<file path="config.mk">
export PLATFORM = asap7
export DESIGN_NAME = serializer_sched
export DESIGN_NICKNAME = d
export VERILOG_FILES = /design/src/rtl/serializer_sched.sv
export SDC_FILE = /design/constraint.sdc
export NUM_CORES = 1
export LEC_CHECK = 0
export BUFFER_PORTS_ARGS = -buffer_cell BUFx4_ASAP7_75t_R
export CORE_AREA = 1 1 36 36.2
export CORNER = BC
export CTS_CLUSTER_SIZE = 12
export DETAILED_ROUTE_END_ITERATION = 8
export DIE_AREA = 0 0 37 37.2
export GPL_TIMING_DRIVEN = 0
export HOLD_SLACK_MARGIN = 6.0
export PLACE_DENSITY = 0.53
export SKIP_LAST_GASP = 1
export SLEW_MARGIN = 0
export SYNTH_ARGS = -nofsm -noshare
export SYNTH_HDL_FRONTEND = slang
export SYNTH_SLANG_ARGS = --single-unit
</file>
<file path="constraint.sdc">
# times in ps, capacitances in fF
create_clock -name clk -period 630 [get_ports clk]
set_input_delay 63 -clock clk [delete_from_list [all_inputs] [get_ports clk]]
set_output_delay 63 -clock clk [all_outputs]
set_load 0.5 [all_outputs]
</file>
<file path="src/rtl/serializer_sched.sv">
// Round-robin scheduler feeding one INWIDTH->OUTWIDTH serializer; first beat the cycle after accept.
// Output is valid/ready: beats hold stable under backpressure, requesters wait in IDLE until granted.
module serializer_sched #(
  parameter  int NREQ     = 4,
  parameter  int INWIDTH  = 256,
  parameter  int OUTWIDTH = 8,
  localparam int MAXB     = INWIDTH / OUTWIDTH,
  localparam int LW       = $clog2(MAXB) + 1,
  localparam int SW       = $clog2(NREQ)
) (
  input  logic                    clk,
  input  logic                    reset,
  input  logic [NREQ-1:0]         req_valid,
  output logic [NREQ-1:0]         req_ready,
  input  logic [NREQ*INWIDTH-1:0] req_data,
  input  logic [NREQ*LW-1:0]      req_length,
  output logic [OUTWIDTH-1:0]     out_data,
  output logic                    out_valid,
  input  logic                    out_ready,
  output logic                    out_last,
  output logic [SW-1:0]           out_src,
  output logic                    busy
);

  typedef enum logic [0:0] {IDLE, STREAM} state_t;

  state_t               state, state_nxt;
  logic [SW-1:0]        rr_ptr;
  logic [INWIDTH-1:0]   shift_reg;
  logic [LW-1:0]        cnt;

  logic [INWIDTH-1:0]   data_arr [NREQ];
  logic [LW-1:0]        len_arr  [NREQ];
  logic [SW-1:0]        winner;
  logic [SW-1:0]        idx_w;
  logic                 found;
  logic [LW-1:0]        win_len;
  logic [LW-1:0]        clamped;
  logic                 accept;
  logic                 fire;
  int                   idx;

  always_comb begin
    for (int i = 0; i < NREQ; i++) begin
      data_arr[i] = req_data[i*INWIDTH +: INWIDTH];
      len_arr[i]  = req_length[i*LW +: LW];
    end
  end

  // Search starts at rr_ptr and wraps, so the last winner has lowest priority next time.
  always_comb begin
    found  = 1'b0;
    winner = '0;
    idx    = 0;
    idx_w  = '0;
    for (int i = 0; i < NREQ; i++) begin
      idx = int'(rr_ptr) + i;
      if (idx >= NREQ) idx = idx - NREQ;
      idx_w = SW'(idx);
      if (!found && req_valid[idx_w]) begin
        found  = 1'b1;
        winner = idx_w;
      end
    end
  end

  assign win_len = len_arr[winner];
  assign clamped = (win_len > LW'(MAXB)) ? LW'(MAXB) : win_len;
  assign accept  = (state == IDLE) && found;
  assign fire    = out_valid && out_ready;

  always_ff @(posedge clk or negedge reset) begin
    if (!reset) state <= IDLE;
    else        state <= state_nxt;
  end

  always_comb begin
    state_nxt = state;
    req_ready = '0;
    out_valid = 1'b0;
    out_last  = 1'b0;
    out_data  = '0;
    busy      = 1'b0;
    case (state)
      IDLE: begin
        if (found && reset) req_ready[winner] = 1'b1;
        if (accept && clamped != '0) state_nxt = STREAM;
      end
      STREAM: begin
        out_valid = 1'b1;
        busy      = 1'b1;
        out_data  = shift_reg[OUTWIDTH-1:0];
        out_last  = (cnt == LW'(1));
        if (fire && cnt == LW'(1)) state_nxt = IDLE;
      end
      default: state_nxt = IDLE;
    endcase
  end

  always_ff @(posedge clk or negedge reset) begin
    if (!reset) begin
      rr_ptr    <= '0;
      shift_reg <= '0;
      cnt       <= '0;
      out_src   <= '0;
    end else if (accept) begin
      rr_ptr    <= (winner == SW'(NREQ-1)) ? '0 : winner + SW'(1);
      shift_reg <= data_arr[winner];
      cnt       <= clamped;
      out_src   <= winner;
    end else if (fire) begin
      shift_reg <= shift_reg >> OUTWIDTH;
      cnt       <= cnt - LW'(1);
    end
  end

endmodule

</file>
==> flow_summary_export.csv, run 1 <==
group,metric,value,unit
route,num_vias,31100,
finish,drive_above_1_share,0.589,
die,die_area,0.00138,mm^2
placed_design,dp_hpwl,13300,um
grt,grt_pass1_wl,21200,um
synth,synth.ff_latch_count,267,
critical_path,endpoint_kind,"output port",
finish,fillers,6145,
synth,ys_seq_area_frac,0.354,
finish,insertedDiodeCount,0,
finish,post-route-util,0.348,
cts,cts_max_level,1,
timing,max_freq,2310,MHz
critical_path,worstSetupEndpoint,"req_ready[0]",
critical_path,timing.rr.start,"rr_ptr[0]",
critical_path,startpoint,"rr_ptr[0]",
placed_design,postPlaceCellArea,417,um^2
critical_path,worstPathArrival,369,ps
cts,postCtsHoldBufs,4,
finish,nets,4446,
critical_path,r2r-end,"shift_reg[145]",
critical_path,crit_required,567,ps
route,wl_per_cell,4.40,um
die,start_util,0.233,
power_and_ir_drop,leakage,224,nW
power_and_ir_drop,vdd_drop_max,2.46,mV
die,core-area,0.00123,mm^2
placed_design,place.gp.congestion,0.623,
cts,cts_made_buffers,26,
die,die_h,37.2,um
timing,fin_tns_setup,0,ps
route,drcViolationCount,0,
finish,design_area,426,um^2
power_and_ir_drop,cellPowerDensity,10800,mW/mm^2
synth,avgSynthCellArea,0.142,um^2
finish,largest_reg_flops,256,
cts,cts_setup_buffers,0,
die,floorplan.rows,130,
synth,postSynthCellCount,2019,
timing,fin_worst_skew,13.1,ps
synth,syn-cell-area,286,um^2
synth,ys_warn_count,1,
outcome,outcome,"finished, final reports clean",
cts,clk_latency,82,ps
route,ant_nets,0,
timing,finalHoldViolCount,0,
die,io_pins,1072,
cts,clock_sinks,267,
critical_path,worstSetupPathType,"reg2out",
grt,overflow,0,
cts,cts_root_buffer,"BUFx8",
timing,setup_ws,198,ps
cts,cts_max_path_buffers,3,
timing,finalMaxSlewViolations,0,
grt,track_usage,0.136,
die,die_w,37,um
timing,setup_viol,0,
timing,maxSlewHeadroom,0.125,
flow_run,max-cap-violations,0,
cts,cts_tree,"built",
placed_design,port_buffers,1071,
timing,tightest_slew,280,ps
route,routed_wl,16400,um
synth,synth.distinct_cells,32,
min_path,hold_path.class,"in2reg",
grt,grt_pass1_vias,27600,
route,vias_per_cell,8.36,
route,drt_iter0_drc,1035,
critical_path,path_max_fanout,10,
timing,timing.hold.ws,16.8,ps
critical_path,r2r_cells,9,
grt,grt_max_degree,90,
timing,finalCritPeriodShare,0.686,
placed_design,post-place-ws,260,ps
route,drt-pass1-iter-count,4,
timing,period_needed,432,ps
finish,synthToLayoutAreaGrowth,49.1,%
timing,rsz0062_at_grt,"no",
cts,clk_pin_slew_worst_paths,12,ps
critical_path,reg2reg_slack,300,ps
cts,cts_resized,0,
critical_path,startpoint_type,"flop",
==> cells by family after synthesis <==
group                     synth area share
DFF                                  0.354
buffers and inverters               0.0834
xor gates and xnor gates           0.00224
AOI/OAI and AO/OA                    0.389
and+or+nand+nor                      0.171
other                             0.000153
==> cells in the mapped netlist <==
cell type      n  area (um^2)
AND2x2       276         24.1
DFFASRHQNx1  267          101
AO21x1       262         22.9
NOR2x1       250         21.9
AO222x2      240         42.0
BUFx2        183         13.3
AO221x1      162         23.6
INVx1        137         5.99
AO221x2      101         16.2
BUFx3         41         3.59
OA21x2        27         2.76
AND3x1        13         1.14
AO22x1        10         1.31
NAND2x1        7        0.612
BUFx6f         4        0.583
XNOR2x2        4        0.642
AND4x1         3        0.306
OA211x2        3        0.350
OA22x2         3        0.437
OAI21x1        3        0.350
OAI22x1        3        0.437
OR3x1          3        0.262
AND2x4         2        0.292
AO32x1         2        0.233
AOI21x1        2        0.233
AOI221x1       2        0.408
BUFx4f         2        0.233
INVx2          2        0.117
OR2x2          2        0.175
AOI22x1        1        0.146
OR4x1          1        0.102
TIEHIx1        1       0.0437
==> per-stage QoR <==
stage          instances  power [W]
3_5_place_dp        3685    0.00393
5_1_grt             3718    0.00471
4_1_cts             3718    0.00458
2_1_floorplan       2285    0.00311
6_report            3718    0.00459
3_3_place_gp        3682    0.00393
==> cells in the final DEF, fill, tap and decap left out <==
cell type,n
BUFx4,1070
AND2x2,276
DFFASRHQNx1,267
TIEHIx1,267
AO21x1,262
NOR2x1,250
AO222x2,240
BUFx2,188
AO221x1,162
INVx1,137
AO221x2,101
BUFx3,41
OA21x2,27
BUFx16f,26
AND3x1,13
AO22x1,10
NAND2x1,7
BUFx6f,5
XNOR2x2,4
AND4x1,3
OAI21x1,3
OA22x2,3
OR3x1,3
OA211x2,3
OAI22x1,3
BUFx8,3
AO32x1,2
AOI21x1,2
OR2x2,2
INVx2,2
AOI221x1,2
AND2x4,2
BUFx4f,2
OR4x1,1
AOI22x1,1
CKINVDCx12,1
CKINVDCx5p33,1
==> worst min-delay path by stage <==
stage / from / endpoint / slack, ps / cells after the start
after floorplan: shift_reg[255] / shift_reg[255] / 45 / 2
after global placement: shift_reg[155] / shift_reg[155] / 49 / 2
after detailed placement: shift_reg[155] / shift_reg[155] / 50 / 2
after CTS: req_data[250] / shift_reg[250] / 6 / 3
after global routing: req_data[251] / shift_reg[251] / 11 / 3
final: req_data[251] / shift_reg[251] / 17 / 3
==> report_power, final <==
group          total, W  internal (W)  switching, W
registers       0.00113      0.000957      0.000169
logic           0.00282       0.00144       0.00139
clock network  0.000640      0.000367      0.000273
==> per-layer routing <==
layer | vias to the layer above | wire length (um) | GRT usage
M1 | 10300 | - | -
M2 | 17000 | 5550 | 0.284
M3 | 3008 | 6930 | 0.246
M4 | 787 | 2620 | 0.0852
M5 | 4 | 1270 | 0.0600
M6 | 0 | 0 | 0
M7 | - | 0 | 0
==> final cells by class <==
| cell class | count | area [um^2] | area share |
|---|---|---|---|
| Tap cell | 326 | 9.51 | 0.0223 |
| Buffer | 230 | 17.7 | 0.0416 |
| Clock buffer | 27 | 7.98 | 0.0187 |
| Tie cell | 267 | 11.7 | 0.0274 |
| Timing Repair Buffer | 1078 | 111 | 0.259 |
| Multi-Input combinational cell | 1382 | 161 | 0.377 |
| Inverter | 139 | 6.11 | 0.0143 |
| Sequential cell | 267 | 101 | 0.237 |
| Clock inverter | 2 | 0.700 | 0.00164 |
==> critical path, cell delays in order (launching register included) <==
cell         delay (ps)
DFFASRHQNx1          59
AOI221x1             33
OAI21x1              34
AND2x2               31
BUFx2                39
BUFx2                39
AND3x1               21
BUFx4                19
Power figures use the tool's default switching activity.
==> run 2, diff against run 1 <==
--- a/config.mk
+++ b/config.mk
@@ -6,14 +6,14 @@
 export NUM_CORES = 1
 export LEC_CHECK = 0
 export BUFFER_PORTS_ARGS = -buffer_cell BUFx4_ASAP7_75t_R
-export CORE_AREA = 1 1 36 36.2
+export CORE_AREA = 1 1 35.4 35.6
 export CORNER = BC
 export CTS_CLUSTER_SIZE = 12
 export DETAILED_ROUTE_END_ITERATION = 8
-export DIE_AREA = 0 0 37 37.2
+export DIE_AREA = 0 0 36.4 36.6
 export GPL_TIMING_DRIVEN = 0
 export HOLD_SLACK_MARGIN = 6.0
-export PLACE_DENSITY = 0.53
+export PLACE_DENSITY = 0.56
 export SKIP_LAST_GASP = 1
 export SLEW_MARGIN = 0
 export SYNTH_ARGS = -nofsm -noshare
==> constraint.sdc (replaced) <==
# times in ps, capacitances in fF
create_clock -name clk -period 375 [get_ports clk]
set_input_delay 37.5 -clock clk [delete_from_list [all_inputs] [get_ports clk]]
set_output_delay 37.5 -clock clk [all_outputs]
set_load 0.5 [all_outputs]
==> run 2 against run 1 <==
The run now ends with max-slew violations unresolved. Clock skew is 3.0 ps lower. Sequential cell count stayed put. Non-clock buffer count is 820 higher. Register-to-register slack worse by 270 ps. Sequential share of layout area is 2.9 points lower. Count of clock-buffer cells in the layout is 1 lower. Cell count is 22% higher. Sequential power is 67% higher.
==> flow_summary_export.csv, run 2 (same netlist as run 1, synthesis figures left out) <==
group,metric,value,unit
cts,cts_max_level,1,
power_and_ir_drop,p_switching,0.00329,W
route,ant_nets,0,
critical_path,worstPathArrival,322,ps
timing,period_needed,360,ps
route,drcViolationCount,0,
timing,fin_worst_skew,10.1,ps
power_and_ir_drop,leakage,260,nW
outcome,violations,"max-slew violations",
route,drt-pass1-iter-count,5,
finish,nets,5266,
critical_path,r2r_cells,11,
cts,cts_root_buffer,"BUFx8",
grt,grt_pass1_vias,31100,
route,wl_per_cell,3.60,um
critical_path,crit_required,338,ps
placed_design,dp_hpwl,13100,um
timing,rsz0062_at_grt,"no",
cts,cts_tree,"built",
route,drt_iter0_drc,891,
die,start_util,0.243,
finish,fillers,6200,
cts,clock_sinks,267,
die,floorplan.rows,127,
timing,tightest_slew,335,ps
critical_path,startpoint_type,"flop",
critical_path,reg2reg_slack,30,ps
flow_run,max-cap-violations,0,
finish,drive_above_1_share,0.669,
grt,overflow,0,
finish,post-route-util,0.413,
critical_path,path_max_fanout,10,
die,die_h,36.6,um
power_and_ir_drop,combinationalPowerShare,0.660,
die,core-area,0.00118,mm^2
min_path,hold_depth,4,
timing,finalCritPeriodShare,0.960,
power_and_ir_drop,vdd_drop_max,5.06,mV
grt,track_usage,0.141,
finish,largest_reg_flops,256,
timing,finalHoldViolCount,0,
die,die_w,36.4,um
outcome,outcome,"complete, but fails checks",
grt,grt_pass1_wl,21800,um
grt,grt_max_degree,93,
power_and_ir_drop,power_frac_clock,0.122,
route,routed_wl,16300,um
die,die_area,0.00133,mm^2
timing,fin_tns_setup,0,ps
timing,maxSlewHeadroom,-0.0456,
placed_design,port_buffers,1071,
finish,final_common_cell,"BUFx4",
cts,cts_max_path_buffers,3,
power_and_ir_drop,swShare,0.377,
critical_path,path_cells,"NAND2x1, OA211x2, OA21x2, BUFx6f, AND2x4, BUFx2, AND3x1, BUFx4",
timing,max_freq,2780,MHz
finish,synthToLayoutAreaGrowth,69.9,%
placed_design,postPlaceCellArea,417,um^2
critical_path,endpoint_kind,"output port",
finish,design_area,486,um^2
min_path,hold_path.class,"in2reg",
timing,setup_viol,0,
power_and_ir_drop,intPower,0.00542,W
finish,final_cell_mix,"1070 x BUFx4, 1007 x BUFx2, 275 x AND2x2",
power_and_ir_drop,p_seq_frac,0.217,
cts,clk_pin_slew_worst_paths,11,ps
power_and_ir_drop,cellPowerDensity,17900,mW/mm^2
critical_path,worstSetupPathType,"reg2out",
die,io_pins,1072,
placed_design,place.gp.congestion,0.658,
route,num_vias,34600,
route,vias_per_cell,7.63,
timing,finalMaxSlewViolations,23,
cts,cts_made_buffers,26,
critical_path,cpPeakStageDelay,58,ps
cts,clk_latency,79,ps
critical_path,cp_slowest_cell,"DFFASRHQNx1",
finish,insertedDiodeCount,0,
[run 2: changes by cell type in the layout (fill, tap and decap cells not counted), sizes merged]
cell  before   now
BUF     1335  2154
[run 2: layout make-up]
cell class	instances	area [um^2]	area share
Timing Repair Buffer	1901	171	0.351
Tap cell	318	9.27	0.0191
Buffer	227	17.5	0.0360
Clock inverter	2	0.729	0.00150
Clock buffer	26	7.90	0.0163
Inverter	139	6.11	0.0126
Sequential cell	267	101	0.208
Multi-Input combinational cell	1382	161	0.331
Tie cell	267	11.7	0.0240
[run 2: path summary, 6_finish.rpt]
| check | from | to |
|---|---|---|
| setup / recovery | rr_ptr[0] | req_ready[3] |
| hold reg to reg | shift_reg[254] | shift_reg[246] |
| hold / removal | req_data[668] | shift_reg[156] |
| max in group asynchronous | reset | shift_reg[37] |
| setup reg to reg | rr_ptr[0] | shift_reg[139] |
| min in group asynchronous | reset | shift_reg[119] |
[run 2: power by group through the flow]
stage / clock (W) / combinational, W / sequential (W)
after CTS: 0.00107 / 0.00561 / 0.00189
after detailed placement: 0 / 0.00469 / 0.00190
after floorplan: 0 / 0.00335 / 0.00187
after global placement: 0 / 0.00467 / 0.00191
final: 0.00107 / 0.00575 / 0.00189
after global routing: 0.00111 / 0.00593 / 0.00191
[run 2: layer usage]
metal	vias to the layer above	wire length (um)	track usage
M7	-	0	0
M6	10	44	0.00388
M5	26	1100	0.0546
M4	758	2480	0.0764
M3	3353	7170	0.265
M2	18500	5520	0.297
M1	11900	-	-
[run 2: worst max-delay path, delay by kind of cell (launching register included)]
family	cells	cell delay (ps)
buf+inv	3	68
flops	1	58
simple gates	3	62
compound gates	2	43
[run 2: through the flow]
stage	setup WS [ps]	instances	power, W	hold slack (ps)
3_3_place_gp	2.35	3674	0.00658	50.1
4_1_cts	0.0246	4446	0.00856	-3.65
5_1_grt	1.39	4529	0.00895	6.32
6_report	15.2	4529	0.00871	11.6
3_5_place_dp	46.1	3677	0.00659	39.8
2_1_floorplan	139	2285	0.00522	20.6
[run 2: timing repair]
| item | 4_1_cts | 5_1_grt |
|---|---|---|
| endpoints found under the hold margin | 357 | 43 |
| setup buffers | 1 | 0 |
| hold buffers | 742 | 84 |
| gates resized for setup | 1 | 0 |
| pin swaps | 0 | 1 |
| setup endpoints to repair | 2 | 1 |
==> run 3, diff against run 2 <==
--- a/config.mk
+++ b/config.mk
@@ -13,7 +13,7 @@
 export DIE_AREA = 0 0 36.4 36.6
 export GPL_TIMING_DRIVEN = 0
 export HOLD_SLACK_MARGIN = 6.0
-export PLACE_DENSITY = 0.56
+export PLACE_DENSITY = 0.48
 export SKIP_LAST_GASP = 1
 export SLEW_MARGIN = 0
 export SYNTH_ARGS = -nofsm -noshare
==> run 3 against run 2 <==
The run now ends clean. Register-to-register slack better by 2 ps. Critical path depth up 2. Wire length up 0.92%. Global-route usage up 0.17 points. Cell area down 1.3%. Clock power about the same. Die area unchanged. Count of clock-buffer cells in the layout unchanged. Setup slack worse by 1.5 ps. Clock skew up 3.2 ps. First-iteration DRC count up 23%. Core utilization down 0.53 points. Largest power group unchanged.
==> flow_summary_export.csv, run 3 (same netlist as run 1, synthesis figures left out) <==
group,metric,value,unit
critical_path,endpoint_kind,"output port",
finish,fin_cells,4443,
timing,fin_tns_setup,0,ps
route,drt-pass1-iter-count,5,
critical_path,path_max_fanout,10,
route,drt_iter0_drc,1097,
power_and_ir_drop,vdd_drop_max,4.56,mV
timing,setup_ws,13.7,ps
critical_path,cpPeakStageDelay,42,ps
placed_design,dp_hpwl,13300,um
placed_design,port_buffers,1071,
critical_path,crit_required,338,ps
critical_path,cp_top_family,"buffers and inverters",
finish,drive_above_1_share,0.662,
grt,grt_pass1_vias,31400,
power_and_ir_drop,intPower,0.00535,W
cts,cts_tree,"built",
power_and_ir_drop,p_seq_frac,0.219,
finish,final_common_cell,"BUFx4",
timing,setup_viol,0,
timing,rsz0062_at_grt,"no",
timing,max_freq,2770,MHz
cts,cts_root_buffer,"BUFx8",
cts,cts_max_level,1,
placed_design,place.gp.congestion,0.642,
flow_run,max-cap-violations,0,
placed_design,dp.cells,3677,
cts,clk_pin_slew_worst_paths,10,ps
critical_path,r2r_cells,12,
finish,final_cell_mix,"1070 x BUFx4, 919 x BUFx2, 276 x AND2x2",
grt,overflow,0,
cts,clk_latency,80,ps
timing,finalMaxSlewViolations,0,
die,start_util,0.243,
min_path,hold_path.class,"in2reg",
cts,cts_max_path_buffers,3,
finish,synthToLayoutAreaGrowth,67.7,%
finish,largest_reg_flops,256,
timing,maxSlewHeadroom,0.0830,
power_and_ir_drop,leakage,256,nW
timing,timing.hold.ws,10.9,ps
die,core-area,0.00118,mm^2
grt,grt_max_degree,89,
critical_path,startpoint_type,"flop",
die,io_pins,1072,
critical_path,cp.depth,10,
finish,post-route-util,0.407,
timing,fin_worst_skew,13.3,ps
timing,finalHoldViolCount,0,
power_and_ir_drop,p_switching,0.00326,W
route,ant_nets,0,
finish,insertedDiodeCount,0,
grt,grt_pass1_wl,22000,um
timing,tightest_slew,293,ps
die,die_w,36.4,um
power_and_ir_drop,combinationalPowerShare,0.658,
critical_path,cp_num_buf_inv,5,
power_and_ir_drop,power_frac_clock,0.123,
route,num_vias,34200,
route,vias_per_cell,7.69,
finish,nets,5180,
critical_path,cp_slowest_cell,"DFFASRHQNx1",
cts,cts_made_buffers,26,
die,die_area,0.00133,mm^2
die,die_h,36.6,um
critical_path,path_cells,"BUFx6f, NAND2x1, OA211x2, OA21x2, BUFx6f, AND2x4, BUFx3, BUFx3, AND3x1, BUFx4",
route,wl_per_cell,3.71,um
min_path,hold_depth,4,
die,floorplan.rows,127,
timing,finalCritPeriodShare,0.963,
cts,clock_sinks,267,
placed_design,post-place-ws,41.1,ps
critical_path,worstPathArrival,324,ps
power_and_ir_drop,swShare,0.379,
power_and_ir_drop,cellPowerDensity,17900,mW/mm^2
grt,track_usage,0.142,
outcome,outcome,"finished, final reports clean",
critical_path,worstSetupPathType,"reg2out",
route,routed_wl,16500,um
timing,period_needed,361,ps
route,drcViolationCount,0,
run 3: path summary, 6_finish.rpt:
check,endpoint,slack (ps),from
setup / recovery,req_ready[1],14,rr_ptr[0]
hold / removal,shift_reg[122],11,req_data[378]
setup reg to reg,shift_reg[145],33,rr_ptr[0]
hold reg to reg,shift_reg[112],45,shift_reg[120]
max in group asynchronous,shift_reg[213],199,reset
min in group asynchronous,shift_reg[46],22,reset
run 3: cell type report:
| class | count | area [um^2] |
|---|---|---|
| Fill cell | 6454 | 698 |
| Timing Repair Buffer | 1813 | 164 |
| Multi-Input combinational cell | 1382 | 161 |
| Sequential cell | 267 | 101 |
| Buffer | 229 | 17.7 |
| Tie cell | 267 | 11.7 |
| Tap cell | 318 | 9.27 |
| Clock buffer | 26 | 7.90 |
| Inverter | 139 | 6.11 |
| Clock inverter | 2 | 0.729 |
run 3: metal layers:
metal  vias up  global-route usage  wire length (um)
M1       11700                   -                 -
M3        3049               0.260              7030
M5          16              0.0597              1220
M7           -                   0                 0
M2       18600               0.316              5920
M4         775              0.0693              2290
M6          10                   0                 1
run 3: per-stage QoR:
stage          instance area, um^2  power (W)
6_report                       480    0.00861
4_1_cts                        480    0.00859
3_5_place_dp                   417    0.00660
5_1_grt                        480    0.00887
3_3_place_gp                   416    0.00661
2_1_floorplan                  298    0.00522
run 3: power by group through the flow:
| stage | combinational [W] | sequential, W | clock, W |
|---|---|---|---|
| final | 0.00566 | 0.00188 | 0.00106 |
| after CTS | 0.00564 | 0.00188 | 0.00107 |
| after detailed placement | 0.00471 | 0.00190 | 0 |
| after floorplan | 0.00335 | 0.00187 | 0 |
| after global routing | 0.00585 | 0.00190 | 0.00111 |
| after global placement | 0.00470 | 0.00191 | 0 |
run 3: repair_timing:
action | in CTS | in global routing
setup buffers | 1 | 0
hold endpoints to repair | 332 | 2
setup endpoints to repair | 2 | 0
hold buffers | 736 | 2
resized for setup | 1 | 0
run 3: tightest hold or removal path, delay by kind of cell:
family / cells / cell delay [ps]
AOI/OAI and AO/OA: 2 / 38
buffers and inverters: 2 / 28
